`config.mk`:
```
export PLATFORM = asap7
export DESIGN_NAME = cic_comp_fir
export DESIGN_NICKNAME = d
export VERILOG_FILES = /design/src/rtl/cic_comp_pkg.sv /design/src/rtl/cic_comp_fir_round_sat.sv /design/src/rtl/cic_comp_fir.sv
export SDC_FILE = /design/constraint.sdc
export NUM_CORES = 1
export LEC_CHECK = 0
export ABC_AREA = 0
export BUFFER_PORTS_ARGS = -buffer_cell BUFx2_ASAP7_75t_R
export CAP_MARGIN = 20
export CORE_MARGIN = 1
export CORE_UTILIZATION = 57
export CORNER = TC
export DETAILED_ROUTE_END_ITERATION = 8
export GPL_TIMING_DRIVEN = 0
export PLACE_DENSITY_LB_ADDON = 0.05
export SYNTH_ARGS = -nofsm -noshare
export SYNTH_HDL_FRONTEND = slang
export SYNTH_SLANG_ARGS = --single-unit
export TNS_END_PERCENT = 10
```
`constraint.sdc`:
```
# times in ps, capacitances in fF
create_clock -name clk -period 830 [get_ports clk]
set_input_delay 83 -clock clk [delete_from_list [all_inputs] [get_ports clk]]
set_output_delay 83 -clock clk [all_outputs]
set_load 3 [all_outputs]
```
`src/rtl/cic_comp_pkg.sv`:
```
// Shared definitions for the CIC droop-compensation FIR: coefficient set,
// controller states and the accumulator width helper.
package cic_comp_pkg;

  localparam int TAPS_P      = 5;
  localparam int COEF_BITS_P = 8;

  // Coefficients sum to 64, so a shift by 6 gives unity DC gain.
  localparam logic signed [COEF_BITS_P-1:0] COEF [TAPS_P] =
    '{-8'sd2, -8'sd6, 8'sd80, -8'sd6, -8'sd2};

  typedef enum logic [1:0] {
    IDLE = 2'd0,
    MAC  = 2'd1,
    OUT  = 2'd2
  } state_e;

  function automatic int acc_bits(input int bits, input int coef_bits, input int taps);
    return bits + coef_bits + $clog2(taps);
  endfunction

endpackage

```
`src/rtl/cic_comp_fir_round_sat.sv`:
```
// Combinational round-half-up, arithmetic right shift and saturation to a
// narrower signed width. One guard bit keeps the rounding add from wrapping.
module round_sat #(
  parameter int IN_BITS  = 21,
  parameter int OUT_BITS = 10,
  parameter int SHIFT    = 6
) (
  input  logic signed [IN_BITS-1:0]  din_i,
  output logic signed [OUT_BITS-1:0] dout_o
);

  localparam int W = IN_BITS + 1;
  localparam logic signed [W-1:0] HALF = W'(2 ** (SHIFT - 1));
  localparam logic signed [W-1:0] MAXV = W'(2 ** (OUT_BITS - 1) - 1);
  localparam logic signed [W-1:0] MINV = W'(-(2 ** (OUT_BITS - 1)));

  function automatic logic signed [W-1:0] round_f(input logic signed [IN_BITS-1:0] x);
    logic signed [W-1:0] r;
    r = $signed({x[IN_BITS-1], x}) + HALF;
    return r >>> SHIFT;
  endfunction

  function automatic logic signed [OUT_BITS-1:0] sat_f(input logic signed [W-1:0] y);
    if (y > MAXV)      return MAXV[OUT_BITS-1:0];
    else if (y < MINV) return MINV[OUT_BITS-1:0];
    else               return y[OUT_BITS-1:0];
  endfunction

  assign dout_o = sat_f(round_f(din_i));

endmodule

```
`src/rtl/cic_comp_fir.sv`:
```
// Droop-compensation FIR behind the CIC decimator: one multiply-accumulate per
// clock over the delay line, then round/saturate and a one-cycle ready strobe.
module cic_comp_fir
  import cic_comp_pkg::*;
#(
  parameter int BITS      = 10,
  parameter int TAPS      = 5,
  parameter int COEF_BITS = 8,
  parameter int SHIFT     = 6
) (
  input  logic                   clk,
  input  logic                   rst,
  input  logic signed [BITS-1:0] stream_in,
  input  logic                   valid,
  output logic signed [BITS-1:0] stream_out,
  output logic                   ready,
  output logic                   busy,
  output logic                   overrun
);

  localparam int ACC_BITS  = acc_bits(BITS, COEF_BITS, TAPS);
  localparam int PROD_BITS = BITS + COEF_BITS;
  localparam int IDX_W     = $clog2(TAPS);

  state_e                      state_q;
  logic [IDX_W-1:0]            idx_q;
  logic signed [ACC_BITS-1:0]  acc_q;
  logic signed [ACC_BITS-1:0]  acc_d;
  logic signed [BITS-1:0]      tap_q [TAPS];
  logic signed [PROD_BITS-1:0] prod;
  logic signed [BITS-1:0]      rs_out;
  logic signed [BITS-1:0]      out_q;
  logic                        ready_q;
  logic                        ovr_q;

  // Operands widened first so the product is formed at full precision.
  always_comb begin
    prod  = PROD_BITS'(tap_q[idx_q]) * PROD_BITS'(COEF[idx_q]);
    acc_d = acc_q + ACC_BITS'(prod);
  end

  round_sat #(
    .IN_BITS (ACC_BITS),
    .OUT_BITS(BITS),
    .SHIFT   (SHIFT)
  ) u_round_sat (
    .din_i (acc_q),
    .dout_o(rs_out)
  );

  always_ff @(posedge clk) begin
    if (rst) begin
      state_q <= IDLE;
      idx_q   <= '0;
      acc_q   <= '0;
      out_q   <= '0;
      ready_q <= 1'b0;
      ovr_q   <= 1'b0;
      for (int k = 0; k < TAPS; k++) tap_q[k] <= '0;
    end else begin
      ready_q <= 1'b0;
      case (state_q)
        IDLE: begin
          if (valid) begin
            for (int k = TAPS - 1; k > 0; k--) tap_q[k] <= tap_q[k-1];
            tap_q[0] <= stream_in;
            acc_q    <= '0;
            idx_q    <= '0;
            state_q  <= MAC;
          end
        end
        MAC: begin
          acc_q <= acc_d;
          idx_q <= idx_q + 1'b1;
          if (idx_q == IDX_W'(TAPS - 1)) state_q <= OUT;
        end
        OUT: begin
          out_q   <= rs_out;
          ready_q <= 1'b1;
          state_q <= IDLE;
        end
        default: state_q <= IDLE;
      endcase
      // Samples arriving mid-computation are dropped but remembered.
      if (valid && state_q != IDLE) ovr_q <= 1'b1;
    end
  end

  assign stream_out = out_q;
  assign ready      = ready_q;
  assign busy       = (state_q != IDLE);
  assign overrun    = ovr_q;

endmodule

```
`asap7_excerpts/config.mk`:
```
# Some lines of asap7/config.mk
# A value set with ?= is a default, which the design's own settings replace.
export DONT_USE_CELLS          = *x1p*_ASAP7* *xp*_ASAP7*
export DONT_USE_CELLS          += SDF* ICG*
export IO_PLACER_H             ?= M4
export IO_PLACER_V             ?= M5
export MIN_ROUTING_LAYER       ?= M2
export MIN_CLK_ROUTING_LAYER   ?= M4
export MAX_ROUTING_LAYER       ?= M7
```
`asap7_excerpts/tech.lef`:
```
# Some lines of asap7/lef/asap7_tech_1x_201209.lef
LAYER M1
  TYPE ROUTING ;
  DIRECTION VERTICAL ;
  PITCH 0.036 ;
  WIDTH 0.018 ;
END M1
LAYER M2
  TYPE ROUTING ;
  DIRECTION HORIZONTAL ;
  WIDTH 0.018 ;
  PITCH 0.045 0.036 ;
END M2
LAYER M3
  TYPE ROUTING ;
  DIRECTION VERTICAL ;
  PITCH 0.036 ;
  WIDTH 0.018 ;
END M3
LAYER M4
  TYPE ROUTING ;
  DIRECTION HORIZONTAL ;
  PITCH 0.048 ;
  WIDTH 0.024 ;
END M4
LAYER M5
  TYPE ROUTING ;
  DIRECTION VERTICAL ;
  PITCH 0.048 ;
  WIDTH 0.024 ;
END M5
LAYER M6
  TYPE ROUTING ;
  DIRECTION HORIZONTAL ;
  PITCH 0.064 ;
  WIDTH 0.032 ;
END M6
LAYER M7
  TYPE ROUTING ;
  DIRECTION VERTICAL ;
  PITCH 0.064 ;
  WIDTH 0.032 ;
  TYPE ROUTING ;
  DIRECTION VERTICAL ;
END M7
# Some lines of asap7/lef/asap7sc7p5t_28_R_1x_220121a.lef
SITE asap7sc7p5t
  CLASS CORE ;
  SIZE 0.054 BY 0.270 ;
END asap7sc7p5t
```
`asap7_excerpts/setRC.tcl`:
```
# Some lines of asap7/setRC.tcl
# Resistance in kohm and capacitance in fF, per um of wire. Final timing uses extracted values instead.
set_layer_rc -layer M2 -resistance 4.62311E-02 -capacitance 1.84542E-01
set_layer_rc -layer M3 -resistance 3.63251E-02 -capacitance 1.53955E-01
set_layer_rc -layer M4 -resistance 2.03083E-02 -capacitance 1.89434E-01
set_layer_rc -layer M5 -resistance 1.93005E-02 -capacitance 1.71593E-01
set_layer_rc -layer M6 -resistance 1.18619E-02 -capacitance 1.76146E-01
set_layer_rc -layer M7 -resistance 1.25311E-02 -capacitance 1.47030E-01
set_wire_rc -signal -resistance 3.23151E-02 -capacitance 1.73323E-01
set_wire_rc -clock -resistance 5.13971E-02 -capacitance 1.44549E-01
```
`asap7_excerpts/cells.lib`:
```
/* Excerpt of the cell library that the flow read, with its values unchanged. It holds, for a
   selection of cell families, the type with the most instances after synthesis (run 1). Some cells
   of the worst setup path after synthesis (run 1) are included. Some of that path's arcs have their
   delay table, with only the index points near the path's slews and loads. Where several tables fit
   an arc's edges, the slowest sets its delay; tables that set no delay on this path are left out.
   Units and nominal conditions, the same in each file, are given once. Other cells, attributes and
   tables are omitted. */
/* asap7/lib/NLDM/asap7sc7p5t_AO_RVT_TT_nldm_211120.lib.gz */
library (asap7sc7p5t_AO_RVT_TT_nldm_211120) {
  delay_model : table_lookup;
  capacitive_load_unit (1,ff);
  leakage_power_unit : "1pW";
  time_unit : "1ps";
  voltage_unit : "1V";
  nom_temperature : 25;
  nom_voltage : 0.7;
  operating_conditions (PVT_0P7V_25C) {
    process : 1;
    temperature : 25;
    voltage : 0.7;
  }
  lu_table_template (delay_template_7x7_x1) {
    variable_1 : input_net_transition;
    variable_2 : total_output_net_capacitance;
  }
  cell (AO21x1_ASAP7_75t_R) {
    area : 0.08748;
    pin (Y) {
      direction : output;
      function : "(A1 * A2) + (B)";
      timing () {
        related_pin : "A2";
        timing_sense : positive_unate;
        timing_type : combinational;
        cell_fall (delay_template_7x7_x1) {
          index_1 ("5, 10, 20");
          index_2 ("0.72, 1.44");
          values ( \
            "18.8993, 21.9158", \
            "20.3209, 23.341", \
            "23.3386, 26.3504" \
          );
        }
      }
    }
    pin (A1) {
      direction : input;
      capacitance : 0.556025;
    }
    pin (A2) {
      direction : input;
      capacitance : 0.57002;
    }
    pin (B) {
      direction : input;
      capacitance : 0.570737;
    }
  }
}
/* asap7/lib/NLDM/asap7sc7p5t_INVBUF_RVT_TT_nldm_220122.lib.gz */
library (asap7sc7p5t_INVBUF_RVT_TT_nldm_211120) {
  lu_table_template (delay_template_7x7_x1) {
    variable_1 : input_net_transition;
    variable_2 : total_output_net_capacitance;
  }
  cell (BUFx6f_ASAP7_75t_R) {
    area : 0.1458;
    pin (Y) {
      direction : output;
      function : "A";
      timing () {
        related_pin : "A";
        timing_sense : positive_unate;
        timing_type : combinational;
        cell_fall (delay_template_7x7_x1) {
          index_1 ("10, 20");
          index_2 ("5.76, 11.52");
          values ( \
            "19.9362, 23.7036", \
            "23.4789, 27.2467" \
          );
        }
      }
    }
    pin (A) {
      direction : input;
      capacitance : 1.20287;
    }
  }
  cell (INVx1_ASAP7_75t_R) {
    area : 0.04374;
    leakage_power () {
      value : 51.1588;
    }
    pin (Y) {
      direction : output;
      function : "!A";
      timing () {
        related_pin : "A";
        timing_sense : negative_unate;
        timing_type : combinational;
        cell_fall (delay_template_7x7_x1) {
          index_1 ("10, 20, 40, 80");
          index_2 ("1.44, 2.88");
          values ( \
            "10.1596, 14.8368", \
            "13.3743, 18.4017", \
            "17.8226, 24.5832", \
            "23.7179, 33.1966" \
          );
        }
      }
    }
    pin (A) {
      direction : input;
      capacitance : 0.619928;
    }
  }
}
/* asap7/lib/NLDM/asap7sc7p5t_OA_RVT_TT_nldm_211120.lib.gz */
library (asap7sc7p5t_OA_RVT_TT_nldm_211120) {
  lu_table_template (delay_template_7x7_x1) {
    variable_1 : input_net_transition;
    variable_2 : total_output_net_capacitance;
  }
  cell (OA22x2_ASAP7_75t_R) {
    area : 0.1458;
    pin (Y) {
      direction : output;
      function : "(A1 * B1) + (A1 * B2) + (A2 * B1) + (A2 * B2)";
      timing () {
        related_pin : "B1";
        timing_sense : positive_unate;
        timing_type : combinational;
        when : "(A1 * !A2 * !B2)";
        cell_fall (delay_template_7x7_x1) {
          index_1 ("10, 20, 40");
          index_2 ("1.44, 2.88");
          values ( \
            "27.3962, 31.08", \
            "29.9929, 33.6711", \
            "34.9776, 38.6724" \
          );
        }
      }
    }
    pin (A1) {
      direction : input;
      capacitance : 0.547235;
    }
    pin (A2) {
      direction : input;
      capacitance : 0.585863;
    }
    pin (B1) {
      direction : input;
      capacitance : 0.500152;
    }
    pin (B2) {
      direction : input;
      capacitance : 0.554659;
    }
  }
}
/* asap7/lib/NLDM/asap7sc7p5t_SEQ_RVT_TT_nldm_220123.lib */
library (asap7sc7p5t_SEQ_RVT_TT_nldm_220123) {
  cell (DFFHQNx1_ASAP7_75t_R) {
    area : 0.2916;
    leakage_power () {
      value : 229.737;
    }
    pin (QN) {
      direction : output;
      function : "IQN";
    }
    pin (CLK) {
      direction : input;
      capacitance : 0.474736;
    }
    pin (D) {
      direction : input;
      capacitance : 0.558822;
    }
    ff (IQN,IQNN) {
      clocked_on : "CLK";
      next_state : "!D";
    }
  }
}
/* asap7/lib/NLDM/asap7sc7p5t_SIMPLE_RVT_TT_nldm_211120.lib.gz */
library (asap7sc7p5t_SIMPLE_RVT_TT_nldm_211120) {
  lu_table_template (delay_template_7x7_x1) {
    variable_1 : input_net_transition;
    variable_2 : total_output_net_capacitance;
  }
  cell (FAx1_ASAP7_75t_R) {
    area : 0.20412;
    pin (CON) {
      direction : output;
      function : "(!A * !B) + (!A * !CI) + (!B * !CI)";
      timing () {
        related_pin : "CI";
        timing_sense : negative_unate;
        timing_type : combinational;
        when : "(A * !B)";
        cell_fall (delay_template_7x7_x1) {
          index_1 ("80, 160");
          index_2 ("1.44, 2.88, 5.76");
          values ( \
            "38.7484, 50.0536, 68.5818", \
            "50.6733, 65.5858, 90.7151" \
          );
        }
      }
    }
    pin (SN) {
      direction : output;
      function : "(A * B * !CI) + (A * !B * CI) + (!A * B * CI) + (!A * !B * !CI)";
    }
    pin (A) {
      direction : input;
      capacitance : 1.82696;
    }
    pin (B) {
      direction : input;
      capacitance : 1.99671;
    }
    pin (CI) {
      direction : input;
      capacitance : 1.49446;
    }
  }
  cell (OR3x1_ASAP7_75t_R) {
    area : 0.08748;
    pin (Y) {
      direction : output;
      function : "(A) + (B) + (C)";
      timing () {
        related_pin : "A";
        timing_sense : positive_unate;
        timing_type : combinational;
        cell_rise (delay_template_7x7_x1) {
          index_1 ("20, 40");
          index_2 ("0.72, 1.44");
          values ( \
            "17.8554, 20.9173", \
            "21.6362, 24.7738" \
          );
        }
      }
    }
    pin (A) {
      direction : input;
      capacitance : 0.591509;
    }
    pin (B) {
      direction : input;
      capacitance : 0.553062;
    }
    pin (C) {
      direction : input;
      capacitance : 0.553348;
    }
  }
  cell (XNOR2x2_ASAP7_75t_R) {
    area : 0.16038;
    leakage_power () {
      value : 236.537;
    }
    pin (Y) {
      direction : output;
      function : "(A * B) + (!A * !B)";
    }
    pin (A) {
      direction : input;
      capacitance : 0.972655;
    }
    pin (B) {
      direction : input;
      capacitance : 0.940348;
    }
  }
}
```
==> After elaboration in Yosys (flattened, before gate mapping) <==
Memory sizes are Yosys's and may differ from the RTL's. A register that Yosys moved wholly into a read port is not among the register bits.
Index checks and enable logic that the tools add are counted.
{ "word_totals": {"elab_cells": 57, "rom_bits": 64, "output_inout_bits": 13, "reg_bits": 38, "ramBits": 50, "inputBits": 13, "mem_count": 2} }
{ "mem_list": {"columns": ["memory", "words", "word_bits", "read_ports", "rd_clocked_by_memory_dff", "write_ports", "line_no", "text"], "rows": [
  ["(no name shown)", 8, 8, 1, 0, 0, "cic_comp_fir.sv:38", "prod = PROD_BITS'(tap_q[idx_q]) * PROD_BITS'(COEF[idx_q]);"],
  ["tap_q", 5, 10, 5, 1, 5, "cic_comp_fir.sv:29", "logic signed [BITS-1:0] tap_q [TAPS];"]
]} }
{ "classes": {"muxes": 25, "n_mul": 1, "n_bitwise": 6, "n_reduce_logical": 6, "add_sub_neg": 3, "order_cmp": 3, "n_eq_ne": 5} }
{ "ops": {"columns": ["cell", "count"], "rows": [
  ["10-bit 2-to-1 mux", 7],
  ["21-bit case mux with 2 select lines", 1],
  ["21-bit by 7-bit adder with 22-bit output (second input constant)", 1],
  ["21-bit by 18-bit adder with 21-bit output", 1],
  ["21-bit 2-to-1 mux", 1],
  ["10-bit by 8-bit multiplier with 18-bit output", 1],
  ["16-bit by 10-bit greater-than comparator with 1-bit output (second input constant)", 1],
  ["16-bit by 10-bit < comparator with 1-bit output (second input constant)", 1],
  ["8-bit 2-to-1 mux", 2],
  ["3-bit 2-to-1 mux", 3],
  ["1-bit 2-to-1 mux", 7],
  ["3-bit case mux with 2 select lines", 1],
  ["1-bit OR", 5],
  ["4-bit greater-or-equal comparator (second input constant)", 1],
  ["2-bit 2-to-1 mux", 2],
  ["2-bit inequality test (second input constant)", 2],
  ["3-bit NOT with 4-bit output", 1],
  ["2-bit case mux with 2 select lines", 1],
  ["2-bit AND reduction", 2],
  ["2-bit nonzero test", 2],
  ["3-bit by 1-bit adder with 3-bit output (second input constant)", 1],
  ["3-bit equality test (second input constant)", 1],
  ["2-bit by 1-bit equality test with 1-bit output (second input constant)", 1],
  ["2-bit equality test (second input constant)", 1],
  ["other kinds (2)", 2]
]} }

==> Depth between registers and ports, before layout <==
Gate-level depths: netlist (run 1).
{ "depth": {"word_depth": 7, "ltp_mapped": 28, "depth_no_buf": 24} }

==> Hierarchy <==
Synthesis (run 1) repeated with hierarchy kept, for this count alone.
{ "unflattened": {"cells_unflattened": 843, "hier_area_um2": 109.452} }
{ "modules_own_cells": {"columns": ["module", "cells_per_inst", "n_inst", "area_each_um2", "seq_area_each_um2"], "rows": [
  ["cic_comp_fir", 786, 1, 102.935, 26.244],
  ["round_sat", 57, 1, 6.517, 0.000]
]} }

==> Worst setup path before layout (run 1) <==
No wires, ideal clock.
{ "synth_timing": {"kind": "flip-flop to flip-flop", "from": "register (tool-made name)", "to": "register acc_q[19]", "setup_slack_ps": -74.6, "stages_incl_launch_ff": 28, "setup_time_ps": 20.5, "arrival_ps": 884.0, "n_path_buf": 4, "period_less_slack_ps": 904.6, "required_ps": 809.5, "path_cell_list": "DFFHQNx1 > BUFx3 > BUFx6f > BUFx2 > AND2x2 > AO21x1 > AO21x1 > OAI22x1 > BUFx2 > AND2x2 > FAx1 > XOR2x2 > FAx1 > INVx1 > FAx1 > XNOR2x2 > FAx1 > INVx1 > FAx1 > FAx1 > OR4x1 > AO21x1 > AO211x2 > OA22x2 > OA21x2 > AOI211x1 > OR3x1 > AO32x1"} }
{ "synth_rtl": {"columns": ["item", "line_no", "text"], "rows": [
  ["to (signal assigned)", "cic_comp_fir.sv:55", "acc_q <= '0;"],
  ["to (signal assigned)", "cic_comp_fir.sv:67", "acc_q <= '0;"],
  ["to (signal assigned)", "cic_comp_fir.sv:73", "acc_q <= acc_d;"],
  ["to (decl)", "cic_comp_fir.sv:27", "logic signed [ACC_BITS-1:0] acc_q;"]
]} }

==> Cells and area after synthesis (run 1), for the excerpt's cell types <==
{ "synth_cells_by_type": {"columns": ["cell_type", "count", "area_um2"], "rows": [
  ["INVx1", 110, 4.811],
  ["DFFHQNx1", 90, 26.244],
  ["XNOR2x2", 70, 11.227],
  ["FAx1", 49, 10.002],
  ["AO21x1", 49, 4.287],
  ["OR3x1", 21, 1.837],
  ["BUFx6f", 3, 0.437],
  ["OA22x2", 3, 0.437],
  ["types not in the excerpt (39)", 423, 47.429],
  ["total", 818, 106.711]
]} }

==> Slew, load and delay along the worst setup path after synthesis (run 1) <==
No wires, ideal clock.
{ "synth_path_start": {"kind": "flip-flop to flip-flop", "launch_clock_arrival_ps": 0.0} }
{ "synth_path_arcs": {"columns": ["cell_type", "pins", "edge_in_out", "input_slew_ps", "fanout", "load_cap_fF", "cell_delay_ps"], "rows": [
  ["DFFHQNx1", "CLK->QN", "rise->fall", 0.0, 1, 0.63, 43.0],
  ["BUFx3", "A->Y", "fall->fall", 18.0, 9, 6.74, 28.3],
  ["BUFx6f", "A->Y", "fall->fall", 19.7, 10, 7.00, 24.2],
  ["BUFx2", "A->Y", "fall->fall", 12.8, 10, 5.17, 28.4],
  ["AND2x2", "B->Y", "fall->fall", 21.7, 1, 0.57, 23.1],
  ["AO21x1", "B->Y", "fall->fall", 7.9, 1, 0.57, 20.9],
  ["AO21x1", "A2->Y", "fall->fall", 9.5, 1, 0.98, 21.3],
  ["OAI22x1", "B1->Y", "fall->rise", 11.6, 1, 0.53, 13.2],
  ["BUFx2", "A->Y", "rise->rise", 20.1, 10, 9.16, 38.3],
  ["AND2x2", "B->Y", "rise->rise", 43.6, 2, 2.94, 33.6],
  ["FAx1", "B->SN", "rise->fall", 19.0, 2, 1.92, 63.8],
  ["XOR2x2", "A->Y", "fall->rise", 55.8, 1, 2.00, 46.7],
  ["[4 not listed]", null, null, null, null, null, null],
  ["FAx1", "B->CON", "fall->rise", 14.2, 1, 0.62, 22.5],
  ["INVx1", "A->Y", "rise->fall", 34.6, 1, 1.49, 16.9],
  ["FAx1", "CI->CON", "fall->rise", 18.4, 4, 3.54, 45.1],
  ["FAx1", "CI->CON", "rise->fall", 83.6, 3, 2.15, 45.0],
  ["OR4x1", "A->Y", "fall->fall", 54.4, 1, 0.57, 42.9],
  ["AO21x1", "A2->Y", "fall->fall", 14.2, 2, 1.43, 24.6],
  ["AO211x2", "A1->Y", "fall->fall", 14.5, 3, 2.02, 27.3],
  ["OA22x2", "B1->Y", "fall->fall", 12.7, 2, 1.42, 28.0],
  ["OA21x2", "A2->Y", "fall->fall", 12.0, 2, 1.94, 26.9],
  ["AOI211x1", "C->Y", "fall->rise", 13.0, 2, 1.70, 20.2],
  ["OR3x1", "A->Y", "rise->rise", 39.6, 1, 0.47, 20.5],
  ["AO32x1", "A3->Y", "rise->rise", 8.3, 1, 0.56, 22.9]
]} }
{ "synth_path_end": {"arrival_ps": 884.0, "required_ps": 809.5, "setup_slack_ps": -74.6} }

==> impl_results.md, run 1 <==
* Cts hold-fix bufs at 0
* Share of cells above drive strength 1 at 42.86%
* Main synth FF type: DFFHQNx1
* Drt wl/cell at about 2.0 um
* Register bit total from synthesis at 90
* Achievable frequency at approximately 1.1 GHz
* Final Wtd Congestion at between 0.5 and 0.6
* Die Area at ~250 um^2
* Cell Area, Synth at between 100 and 150 um^2
* # IOs at 26
* Final hold violation count at 0
* DRC Markers at 0
* Critical path class: flip-flop to flip-flop
* CTS sink count at 90
* Post-layout util at between 60% and 70%
* Max-slew violation count at 0
* Post-synth top area share at around a quarter
* Grt ovf at 0
* Core Rows at 50
* Final WS setup at -40.87 ps
* Die Ht at roughly 16 um
* Ant diodes at 0
* Drt total wl at between 2 and 2.5 mm
* Outcome: complete, but fails checks
* Setup crit start kind: flip-flop
* Register area at ~26 um^2
* Yosys top cell by area: DFFHQNx1
* First-pass GRT wire length at approximately 3.4 mm
* M4 WL at around 120 um
* Synthesized area per cell at around 0.13 um^2
* Vias in the first global route at a little under 7k
* Dpl cells at around 940
* Worst R2R Path Depth at 25
* DIE WIDTH at ~16 um
* Post-route clock skew at a little over 5 ps
* TritonRoute pass-1 iters at 4
* Num CTS Buffers at 9
* CTS tree: built
* DR vias at roughly 7.2k
* Worst Tran Pin Value at roughly 120 ps
* Final #Nets at around 950
* Seq/Total Area, Yosys at between 20 and 25%
* Final Instance Area at between 100 and 150 um^2
* Worst hold path class: input pin to flip-flop
* Violated checks: negative setup slack
* Final period util at 104.9%
* Worst Setup End Kind: flip-flop
* CORE AREA at around 180 um^2
* Worst-path clk slew at around 30 ps
* Library cells used by synthesis at 47
* Synth Instances at 818
* Data arrival time of the worst path at between 900 and 1000 ps
* Vias per cell at 7.255
* Unrepaired setup endpoints after global routing: true
* Placed standard-cell area at approximately 110 um^2
* Max Used Layer: M5
* Hold Crit Start: stream_in[6]
* Max-cap viol count at 0
* R2R Setup Slk at -41 ps
* HPWL Detailed at 1.593 mm
* Ys Warns at 4
* Filler Cell Count at a little under 1k
* Input/output buffers at 24
* Root buf cell: BUFx4
* H-tree levels at 3
* Final min period at slightly below 900 ps
* Global Route Usage Sum at about a tenth
* Area contributors post-synth: DFFHQNx1 (25%), XNOR2x2 (11%), FAx1 (9.4%)
* Hold worst-path end: tap_q[0][6]$_SDFFCE_PN0P_
* Routed wl M3 at between 1 and 1.5 mm
* Post-synthesis async set-or-reset flop share at 0%
* Initial Utilization at between 50 and 60%
* # setup viols final at 6
* M2 wire length at roughly 800 um
* Hold Path Stages at 2
* Worst reg2reg path endpoint: acc_q[19]$_SDFFE_PP0P_
* Syn nets at 880
* Fin cells at around 1000
* Area added between synthesis and finish at 10.30%
* Slew headroom at between 60% and 70%
* Clk buf depth at 2
* Worst path required time at a little under 900 ps
* Multi-input gate area at 71.34 um^2
* Max FO, Critical Path at 6
* Iteration-0 DRC Markers at 234
* Setup tns final at -125.9 ps
* Post-route ant nets at 0
* Largest net degree at the start of global routing at 16
* Clock latency at the later pin of the worst-skew pair at about 67 ps
[synthesized netlist by cell type, types with 3 or more instances]
library cell and instances:
OR2x2 30, AND2x2 40, BUFx6f 3, FAx1 49, INVx4 3, OR4x1 5, AO21x1 49, OAI21x1 13
AND3x1 18, XOR2x2 26, INVx2 5, OR3x1 21, NOR2x1 28, DFFHQNx1 90, BUFx2 33, AO22x1 10
OA22x2 3, AOI211x1 6, MAJx2 17, AO32x1 8, OAI22x1 58, OA21x2 29, AND4x1 4, OA211x2 25
BUFx3 7, AO221x1 7, XNOR2x2 70, NAND2x1 26, INVx1 110, AOI21x1 3
[worst max-delay path by stage]
stage                     depth (start not counted)  startpoint  slack (ps)                endpoint
after global placement                           25   flip-flop        -102  acc_q[19]$_SDFFE_PP0P_
after floorplan                                  25   flip-flop         -46  acc_q[19]$_SDFFE_PP0P_
after global routing                             27   flip-flop         -76  acc_q[19]$_SDFFE_PP0P_
after detailed placement                         25   flip-flop        -112  acc_q[19]$_SDFFE_PP0P_
after CTS                                        27   flip-flop         -48  acc_q[20]$_SDFFE_PP0P_
final                                            25   flip-flop         -41  acc_q[19]$_SDFFE_PP0P_
[area by class of cell]
type	count	share of cell area, %
clock inverters	3	0.2601
plain buffers	46	4.174
repair buffers	55	3.964
multi-input cells	563	60.61
well taps	100	2.477
clock buffers	13	1.524
inverters	119	4.682
flip-flops and latches	90	22.31
[cell families after synthesis]
family / share of synthesized area [%]
AO/OA/AOI/OAI: 25.25
XOR/XNOR: 14.76
adder cells (fa/ha/maj): 11.46
buffers and inverters: 8.826
flip-flops: 24.59
AND/OR/NAND/NOR: 15.11
[routing by layer]
| layer | vias up | track usage [%] |
|---|---|---|
| M7 | - | 0 |
| M6 | 0 | 0 |
| M5 | 0 | 1.867 |
| M4 | 24 | 1.748 |
| M3 | 283 | 22.46 |
| M2 | 4090 | 24.44 |
| M1 | 2778 | - |
[state kept, by name, indices dropped and copies added (netlist names), named ones only]
register / cells
tap_q: 50
acc_q: 20
ready: 1
stream_out: 10
state_q: 2
overrun: 1
idx_q: 3
[critical path: stages (launching register included)]
cell and delay [ps]:
DFFHQNx1 58, BUFx6f 24, BUFx12f 19, BUFx4 30, OR2x2 24, OA211x2 36, OAI22x1 27, BUFx6f 26
MAJx2 24, FAx1 57, XOR2x2 46, FAx1 56, XNOR2x2 45, OR3x1 37, FAx1 25, INVx1 17
FAx1 37, FAx1 40, OR4x1 44, AO21x1 27, AO211x2 31, OA22x2 29, OA21x2 28, AOI211x1 22
OR3x1 22, AO32x1 23
[stage by stage]
stage	hold slack [ps]	worst slack, ps
CTS	30.99	-47.67
finish	32.50	-40.87
detailed placement	55.16	-112.3
global placement	54.42	-102.3
floorplan	53.42	-46.47
global route	27.87	-76.30
[what timing repair did]
action / 4_1_cts / 5_1_grt
setup endpoints to repair: 10 / 9
setup buffers: 29 / 0
gates resized for setup: 13 / 1
pin swaps: 34 / 9
cloned: 2 / 0
[cells in the final DEF, fill, tap and decap left out, types with 12 or more instances in the layout]
| cell | Yosys | layout |
|---|---|---|
| AND2x2 | 40 | 37 |
| AND3x1 | 18 | 18 |
| AO21x1 | 49 | 49 |
| BUFx2 | 33 | 51 |
| BUFx3 | 7 | 30 |
| BUFx6f | 3 | 12 |
| DFFHQNx1 | 90 | 89 |
| FAx1 | 49 | 49 |
| INVx1 | 110 | 108 |
| MAJx2 | 17 | 17 |
| NAND2x1 | 26 | 24 |
| NOR2x1 | 28 | 28 |
| OA211x2 | 25 | 25 |
| OA21x2 | 29 | 29 |
| OAI21x1 | 13 | 13 |
| OAI22x1 | 58 | 58 |
| OR2x2 | 30 | 30 |
| OR3x1 | 21 | 21 |
| XNOR2x2 | 70 | 70 |
| XOR2x2 | 26 | 26 |
Power of run 1 is not shown: default switching activity piles up to over one toggle a cycle in this logic, so the estimate is an artifact.
==> inputs of run 2 (changes only) <==
SKIP_LAST_GASP = 1   (was unset)
==> run 2 against run 1 <==
Effect of this change:
- design area hardly changed
- critical path depth up 2
- clock-buffer cell count did not move
- setup slack worse by 4.0 ps
- sequential cell count did not move
- the run still ends with negative setup slack unresolved
- maximum frequency decreased by 0.45%
==> impl_results.md, run 2 (synthesis gave the netlist of run 1 again) <==
* Area added between synthesis and finish at 10.29% (about the same)
* Final period util at 105.4% (+0.48 points)
* Final WS setup at -44.85 ps (-3.975 ps)
* DRC Markers at 0 (unchanged)
* Max-slew violation count at 0 (unchanged)
* Achievable frequency at 1.143 GHz (-0.45%)
* Cts hold-fix bufs at 0 (unchanged)
* M2 wire length at 781 um (-2.4%)
* Final Wtd Congestion at 0.5900 (unchanged)
* Critical path class: flip-flop to flip-flop
* Die Area at 245.9 um^2 (unchanged)
* Worst hold path class: input pin to flip-flop
* HPWL Detailed at 1.593 mm (unchanged)
* Routed wl M3 at 1.071 mm (-0.19%)
* Final #Nets at 946 (unchanged)
* CTS sink count at 90 (unchanged)
* Input/output buffers at 24 (unchanged)
* Share of cells above drive strength 1 at 42.86% (unchanged)
* DR vias at 7110 (-0.91%)
* Violated checks: negative setup slack
* Clk buf depth at 2 (unchanged)
* Final hold violation count at 0 (unchanged)
* Initial Utilization at 58.09% (unchanged)
* Commonest non-fill, non-tap cells in the layout: INVx1 (108), DFFHQNx1 (89), XNOR2x2 (70)
* Tightest hold margin at 32.52 ps (+0.01970 ps)
* Max-cap viol count at 0 (unchanged)
* CORE AREA at 183.7 um^2 (unchanged)
* Core Rows at 50 (unchanged)
* Root buf cell: BUFx4
* Commonest non-fill, non-tap cell in the layout: INVx1
* Biggest register: tap_q
* Vias per cell at 7.189 (-0.91%)
* # setup viols final at 5 (-1)
* Placed standard-cell area at 112.2 um^2 (unchanged)
* DIE WIDTH at 15.68 um (unchanged)
* M4 WL at 133 um (+14%)
* First-pass GRT wire length at 3.369 mm (about the same)
* Worst path required time at 884 ps (about the same)
* TritonRoute pass-1 iters at 4 (unchanged)
* Drt total wl at 2.017 mm (about the same)
* Global Route Usage Sum at 10.48% (about the same)
* Unrepaired setup endpoints after global routing: true
* Post-route ant nets at 0 (unchanged)
* Grt ovf at 0 (unchanged)
* Num CTS Buffers at 9 (unchanged)
* Slew headroom at 63.83% (+0.61 points)
* Clock latency at the later pin of the worst-skew pair at 67 ps (about the same)
* Vias in the first global route at 6922 (-0.043%)
* Iteration-0 DRC Markers at 212 (-9.4%)
* CTS tree: built
* Worst-path clk slew at 30 ps (about the same)
* Max FO, Critical Path at 6 (unchanged)
* Outcome: complete, but fails checks
* Largest net degree at the start of global routing at 16 (unchanged)
* H-tree levels at 3 (unchanged)
* Worst Tran Pin Value at 115.8 ps (-1.952 ps)
* Worst Setup End Kind: flip-flop
* Die Ht at 15.68 um (unchanged)
* Ant diodes at 0 (unchanged)
* Post-route clock skew at 4.844 ps (-0.2712 ps)
* Drt wl/cell at 2.039 um (about the same)
* Final Instance Area at 117.7 um^2 (about the same)
* Final min period at 874.8 ps (+3.975 ps)
* Dpl cells at 942 (unchanged)
* Filler Cell Count at 976 (+0.10%)
* Setup crit start kind: flip-flop
* # IOs at 26 (unchanged)
* Fin cells at 989 (unchanged)
* Max reg flops at 50 (unchanged)
* Data arrival time of the worst path at 929 ps (+4 ps)
## run 2: worst paths after layout
path	slack (ps)	cells past startpoint	endpoint	start
setup reg to reg	-45	27	acc_q[19]$_SDFFE_PP0P_	flip-flop
hold / removal	33	2	tap_q[0][6]$_SDFFCE_PN0P_	stream_in[6]
setup / recovery	-45	27	acc_q[19]$_SDFFE_PP0P_	flip-flop
hold reg to reg	53	1	tap_q[4][4]$_SDFFCE_PN0P_	tap_q[3][4]$_SDFFCE_PN0P_
## run 2: metal layers
layer | vias up | share of wire (%) | track usage, %
M2 | 4023 | 39 | 24.42
M7 | - | 0 | 0
M4 | 27 | 6.6 | 1.748
M3 | 284 | 53 | 22.46
M5 | 2 | 1.4 | 1.867
M1 | 2774 | - | -
M6 | 0 | 0.050 | 0
## run 2: through the flow
step	worst slack [ps]	setup TNS (ps)	utilization (%)
floorplan	-46.47	-102.4	-
detailed placement	-112.3	-574.8	61.06
finish	-44.85	-128.4	64.06
CTS	-47.67	-157.1	64.06
global placement	-102.3	-486.2	61.06
global route	-80.51	-370.3	64.06
## run 2: critical path: stages, from the launching register on
cell and delay, ps:
DFFHQNx1 58, BUFx6f 24, BUFx12f 19, BUFx12f 19
AND2x4 17, AO21x1 22, AO21x1 23, OAI22x1 16
BUFx6f 23, NAND2x2 9, FAx1 61, XOR2x2 42
XOR2x2 37, FAx1 56, XNOR2x2 45, OR3x1 37
FAx1 25, INVx1 17, FAx1 37, FAx1 40
OR4x1 43, AO21x1 27, AO211x2 31, OA22x2 30
OA21x2 28, AOI211x1 23, OR3x1 24, AO32x1 23
## run 2: cell type report
type,count,area (um^2),share of cell area (%)
Buffer,46,4.913,4.175
Clock buffer,13,1.793,1.524
Clock inverter,3,0.3062,0.2602
Inverter,119,5.497,4.670
Multi-Input combinational cell,563,71.34,60.62
Sequential cell,90,26.26,22.31
Tap cell,100,2.916,2.478
Timing Repair Buffer,55,4.666,3.964
## run 2: timing repair
action                                  4_1_cts  5_1_grt
gates resized for setup                      13        0
hold endpoints to repair                      0        0
pin swaps                                    30        6
endpoints found under the setup margin       10        9
setup buffers                                29        0
gates cloned                                  2        0
Power of run 2 is left out for the same reason.
==> inputs of run 3 (changes only) <==
MAX_ROUTING_LAYER = M5   (was unset)
==> run 3 against run 2 <==
Effect of this change:
- the flow still finishes with violations (negative setup slack)
- sequential cell count is the same
- wire length shrank 0.50%
- first-iteration DRC count grew 0.47%
- register-to-register slack is essentially flat
- sequential share of layout area grew 0.055 points
- clock skew grew 0.13 ps
- non-clock buffer count shrank 3
- global-route usage grew 3.1 points
- final cell count shrank 0.30%
- design area shrank 0.25%
- utilization shrank 0.16 points
==> impl_results.md, run 3 (synthesis gave the netlist of run 1 again) <==
* M2 wire length at 798 um (+2.2%)
* Largest delay contributor family on the critical path: compound AO/OA/AOI/OAI gates
* Commonest non-fill, non-tap cells in the layout: INVx1 (108), DFFHQNx1 (89), XNOR2x2 (70)
* Max FO, Critical Path at 10 (+4)
* Slew headroom at 63.84% (about the same)
* Worst path required time at 885 ps (about the same)
* Worst path max stage delay at 61 ps (about the same)
* CTS tree: built
* Hold Crit Start: stream_in[1]
* TritonRoute pass-1 iters at 4 (unchanged)
* Data arrival time of the worst path at 929 ps (about the same)
* Setup crit start kind: flip-flop
* Vias in the first global route at 6894 (-0.40%)
* Drt total wl at 2.007 mm (-0.50%)
* M4 WL at 116 um (-13%)
* CP Depth at 27 (unchanged)
* Register area at 26.26 um^2 (unchanged)
* Die Area at 245.9 um^2 (unchanged)
* Worst-path clk slew at 29 ps (about the same)
* Vias per cell at 7.196 (about the same)
* Routed wl M3 at 1.065 mm (-0.56%)
* # IOs at 26 (unchanged)
* Worst reg2reg path endpoint: acc_q[19]$_SDFFE_PP0P_
* Violated checks: negative setup slack
* DIE WIDTH at 15.68 um (unchanged)
* Root buf cell: BUFx4
* Worst Setup End Kind: flip-flop
* Commonest non-fill, non-tap cell in the layout: INVx1
* Worst R2R Path Depth at 27 (unchanged)
* Largest net degree at the start of global routing at 16 (unchanged)
* Core Rows at 50 (unchanged)
* Global Route Usage Sum at 13.54% (+3.1 points)
* Final min period at 874.9 ps (+0.05410 ps)
* CORE AREA at 183.7 um^2 (unchanged)
* Post-route ant nets at 0 (unchanged)
* Final hold violation count at 0 (unchanged)
* Critical path class: flip-flop to flip-flop
* Final WS setup at -44.90 ps (-0.05410 ps)
* Max-cap viol count at 0 (unchanged)
* Final period util at 105.4% (about the same)
* CTS sink count at 90 (unchanged)
* Worst Tran Pin Value at 115.7 ps (-0.04425 ps)
* First-pass GRT wire length at 3.354 mm (-0.45%)
* Drt wl/cell at 2.035 um (-0.19%)
* Ant diodes at 0 (unchanged)
* Area added between synthesis and finish at 10.01%
* Achievable frequency at 1.143 GHz (about the same)
* Outcome: complete, but fails checks
* Initial Utilization at 58.09% (unchanged)
* Most used cell, CP: FAx1
* Worst setup endpoint: acc_q[19]$_SDFFE_PP0P_
* DR vias at 7095 (-0.21%)
* Crit path buf inv count at 5 (unchanged)
* # setup viols final at 6 (+1)
* Worst slack, placed at -112.5 ps (-0.1490 ps)
* Max-slew violation count at 0 (unchanged)
* H-tree levels at 3 (unchanged)
* Unrepaired setup endpoints after global routing: true
* DRC Markers at 0 (unchanged)
* Num CTS Buffers at 9 (unchanged)
* Grt ovf at 0 (unchanged)
* Final Instance Area at 117.4 um^2 (-0.25%)
* Filler Cell Count at 978 (+0.20%)
* Cts hold-fix bufs at 0 (unchanged)
* Iteration-0 DRC Markers at 213 (+0.47%)
* Worst hold path class: input pin to flip-flop
* R2R Setup Slk at -45 ps (about the same)
* Placed standard-cell area at 112.2 um^2 (unchanged)
* HPWL Detailed at 1.593 mm (unchanged)
* Final #Nets at 943 (-0.32%)
* Post-layout util at 63.90% (-0.16 points)
* Multi-input gate area at 71.34 um^2 (unchanged)
* Clock latency at the later pin of the worst-skew pair at 67 ps (about the same)
* Hold Path Stages at 2 (unchanged)
* Post-route clock skew at 4.969 ps (+0.1253 ps)
* Input/output buffers at 24 (unchanged)
* Die Ht at 15.68 um (unchanged)
* Clk buf depth at 2 (unchanged)
* Critical path's slowest cell: FAx1
* Final Wtd Congestion at 0.6505 (+10%)
* Share of cells above drive strength 1 at 42.66% (-0.19 points)
* Biggest register: tap_q
* Max reg flops at 50 (unchanged)
-- run 3: how the worst min path moves through the flow --
stage	end	slack, ps
floorplan	tap_q[4][1]$_SDFFCE_PN0P_	53
global placement	tap_q[4][1]$_SDFFCE_PN0P_	54
detailed placement	tap_q[4][1]$_SDFFCE_PN0P_	55
CTS	tap_q[0][9]$_SDFFCE_PN0P_	31
global route	tap_q[0][6]$_SDFFCE_PN0P_	28
finish	tap_q[0][1]$_SDFFCE_PN0P_	33
-- run 3: cell type report --
class,instances,area share (%)
well taps,100,2.484
repair buffers,52,3.726
plain buffers,46,4.185
multi-input cells,563,60.77
inverters,119,4.682
clock buffers,13,1.528
clock inverters,3,0.2608
flip-flops and latches,90,22.37
-- run 3: worst register-to-register path: stages, from the launching register on --
cell and delay, ps:
DFFHQNx1 57, BUFx6f 23, BUFx12f 20, BUFx12f 23, AND2x4 18, AO21x1 22, AO21x1 23, OAI22x1 17
BUFx6f 23, NAND2x2 10, FAx1 61, XOR2x2 42, XOR2x2 37, FAx1 55, XNOR2x2 45, OR3x1 36
FAx1 25, INVx1 17, FAx1 37, FAx1 41, OR4x1 44, AO21x1 27, AO211x2 31, OA22x2 31
OA21x2 28, AOI211x1 23, OR3x1 24, AO32x1 23
-- run 3: through the flow --
| stage | instances | setup TNS, ps | hold WS, ps |
|---|---|---|---|
| after global routing | 986 | -369.6 | 27.95 |
| final | 986 | -137.8 | 33.19 |
| after global placement | 942 | -487.5 | 54.43 |
| after detailed placement | 942 | -576.2 | 55.17 |
| after floorplan | 818 | -102.4 | 53.42 |
| after CTS | 986 | -167.2 | 30.95 |
-- run 3: timing repair --
action	CTS	global route
resized for setup	12	1
setup buffers	28	0
endpoints found under the setup margin	10	9
pin swaps	26	8
-- run 3: layer usage --
layer	up-vias	track usage, %	part of all wire [%]
M7	-	-	0
M6	0	-	0
M5	0	1.850	1.3
M4	27	1.603	5.8
M3	253	22.38	53
M2	4047	24.30	40
M1	2768	-	-
Power of run 3 is left out for the same reason.
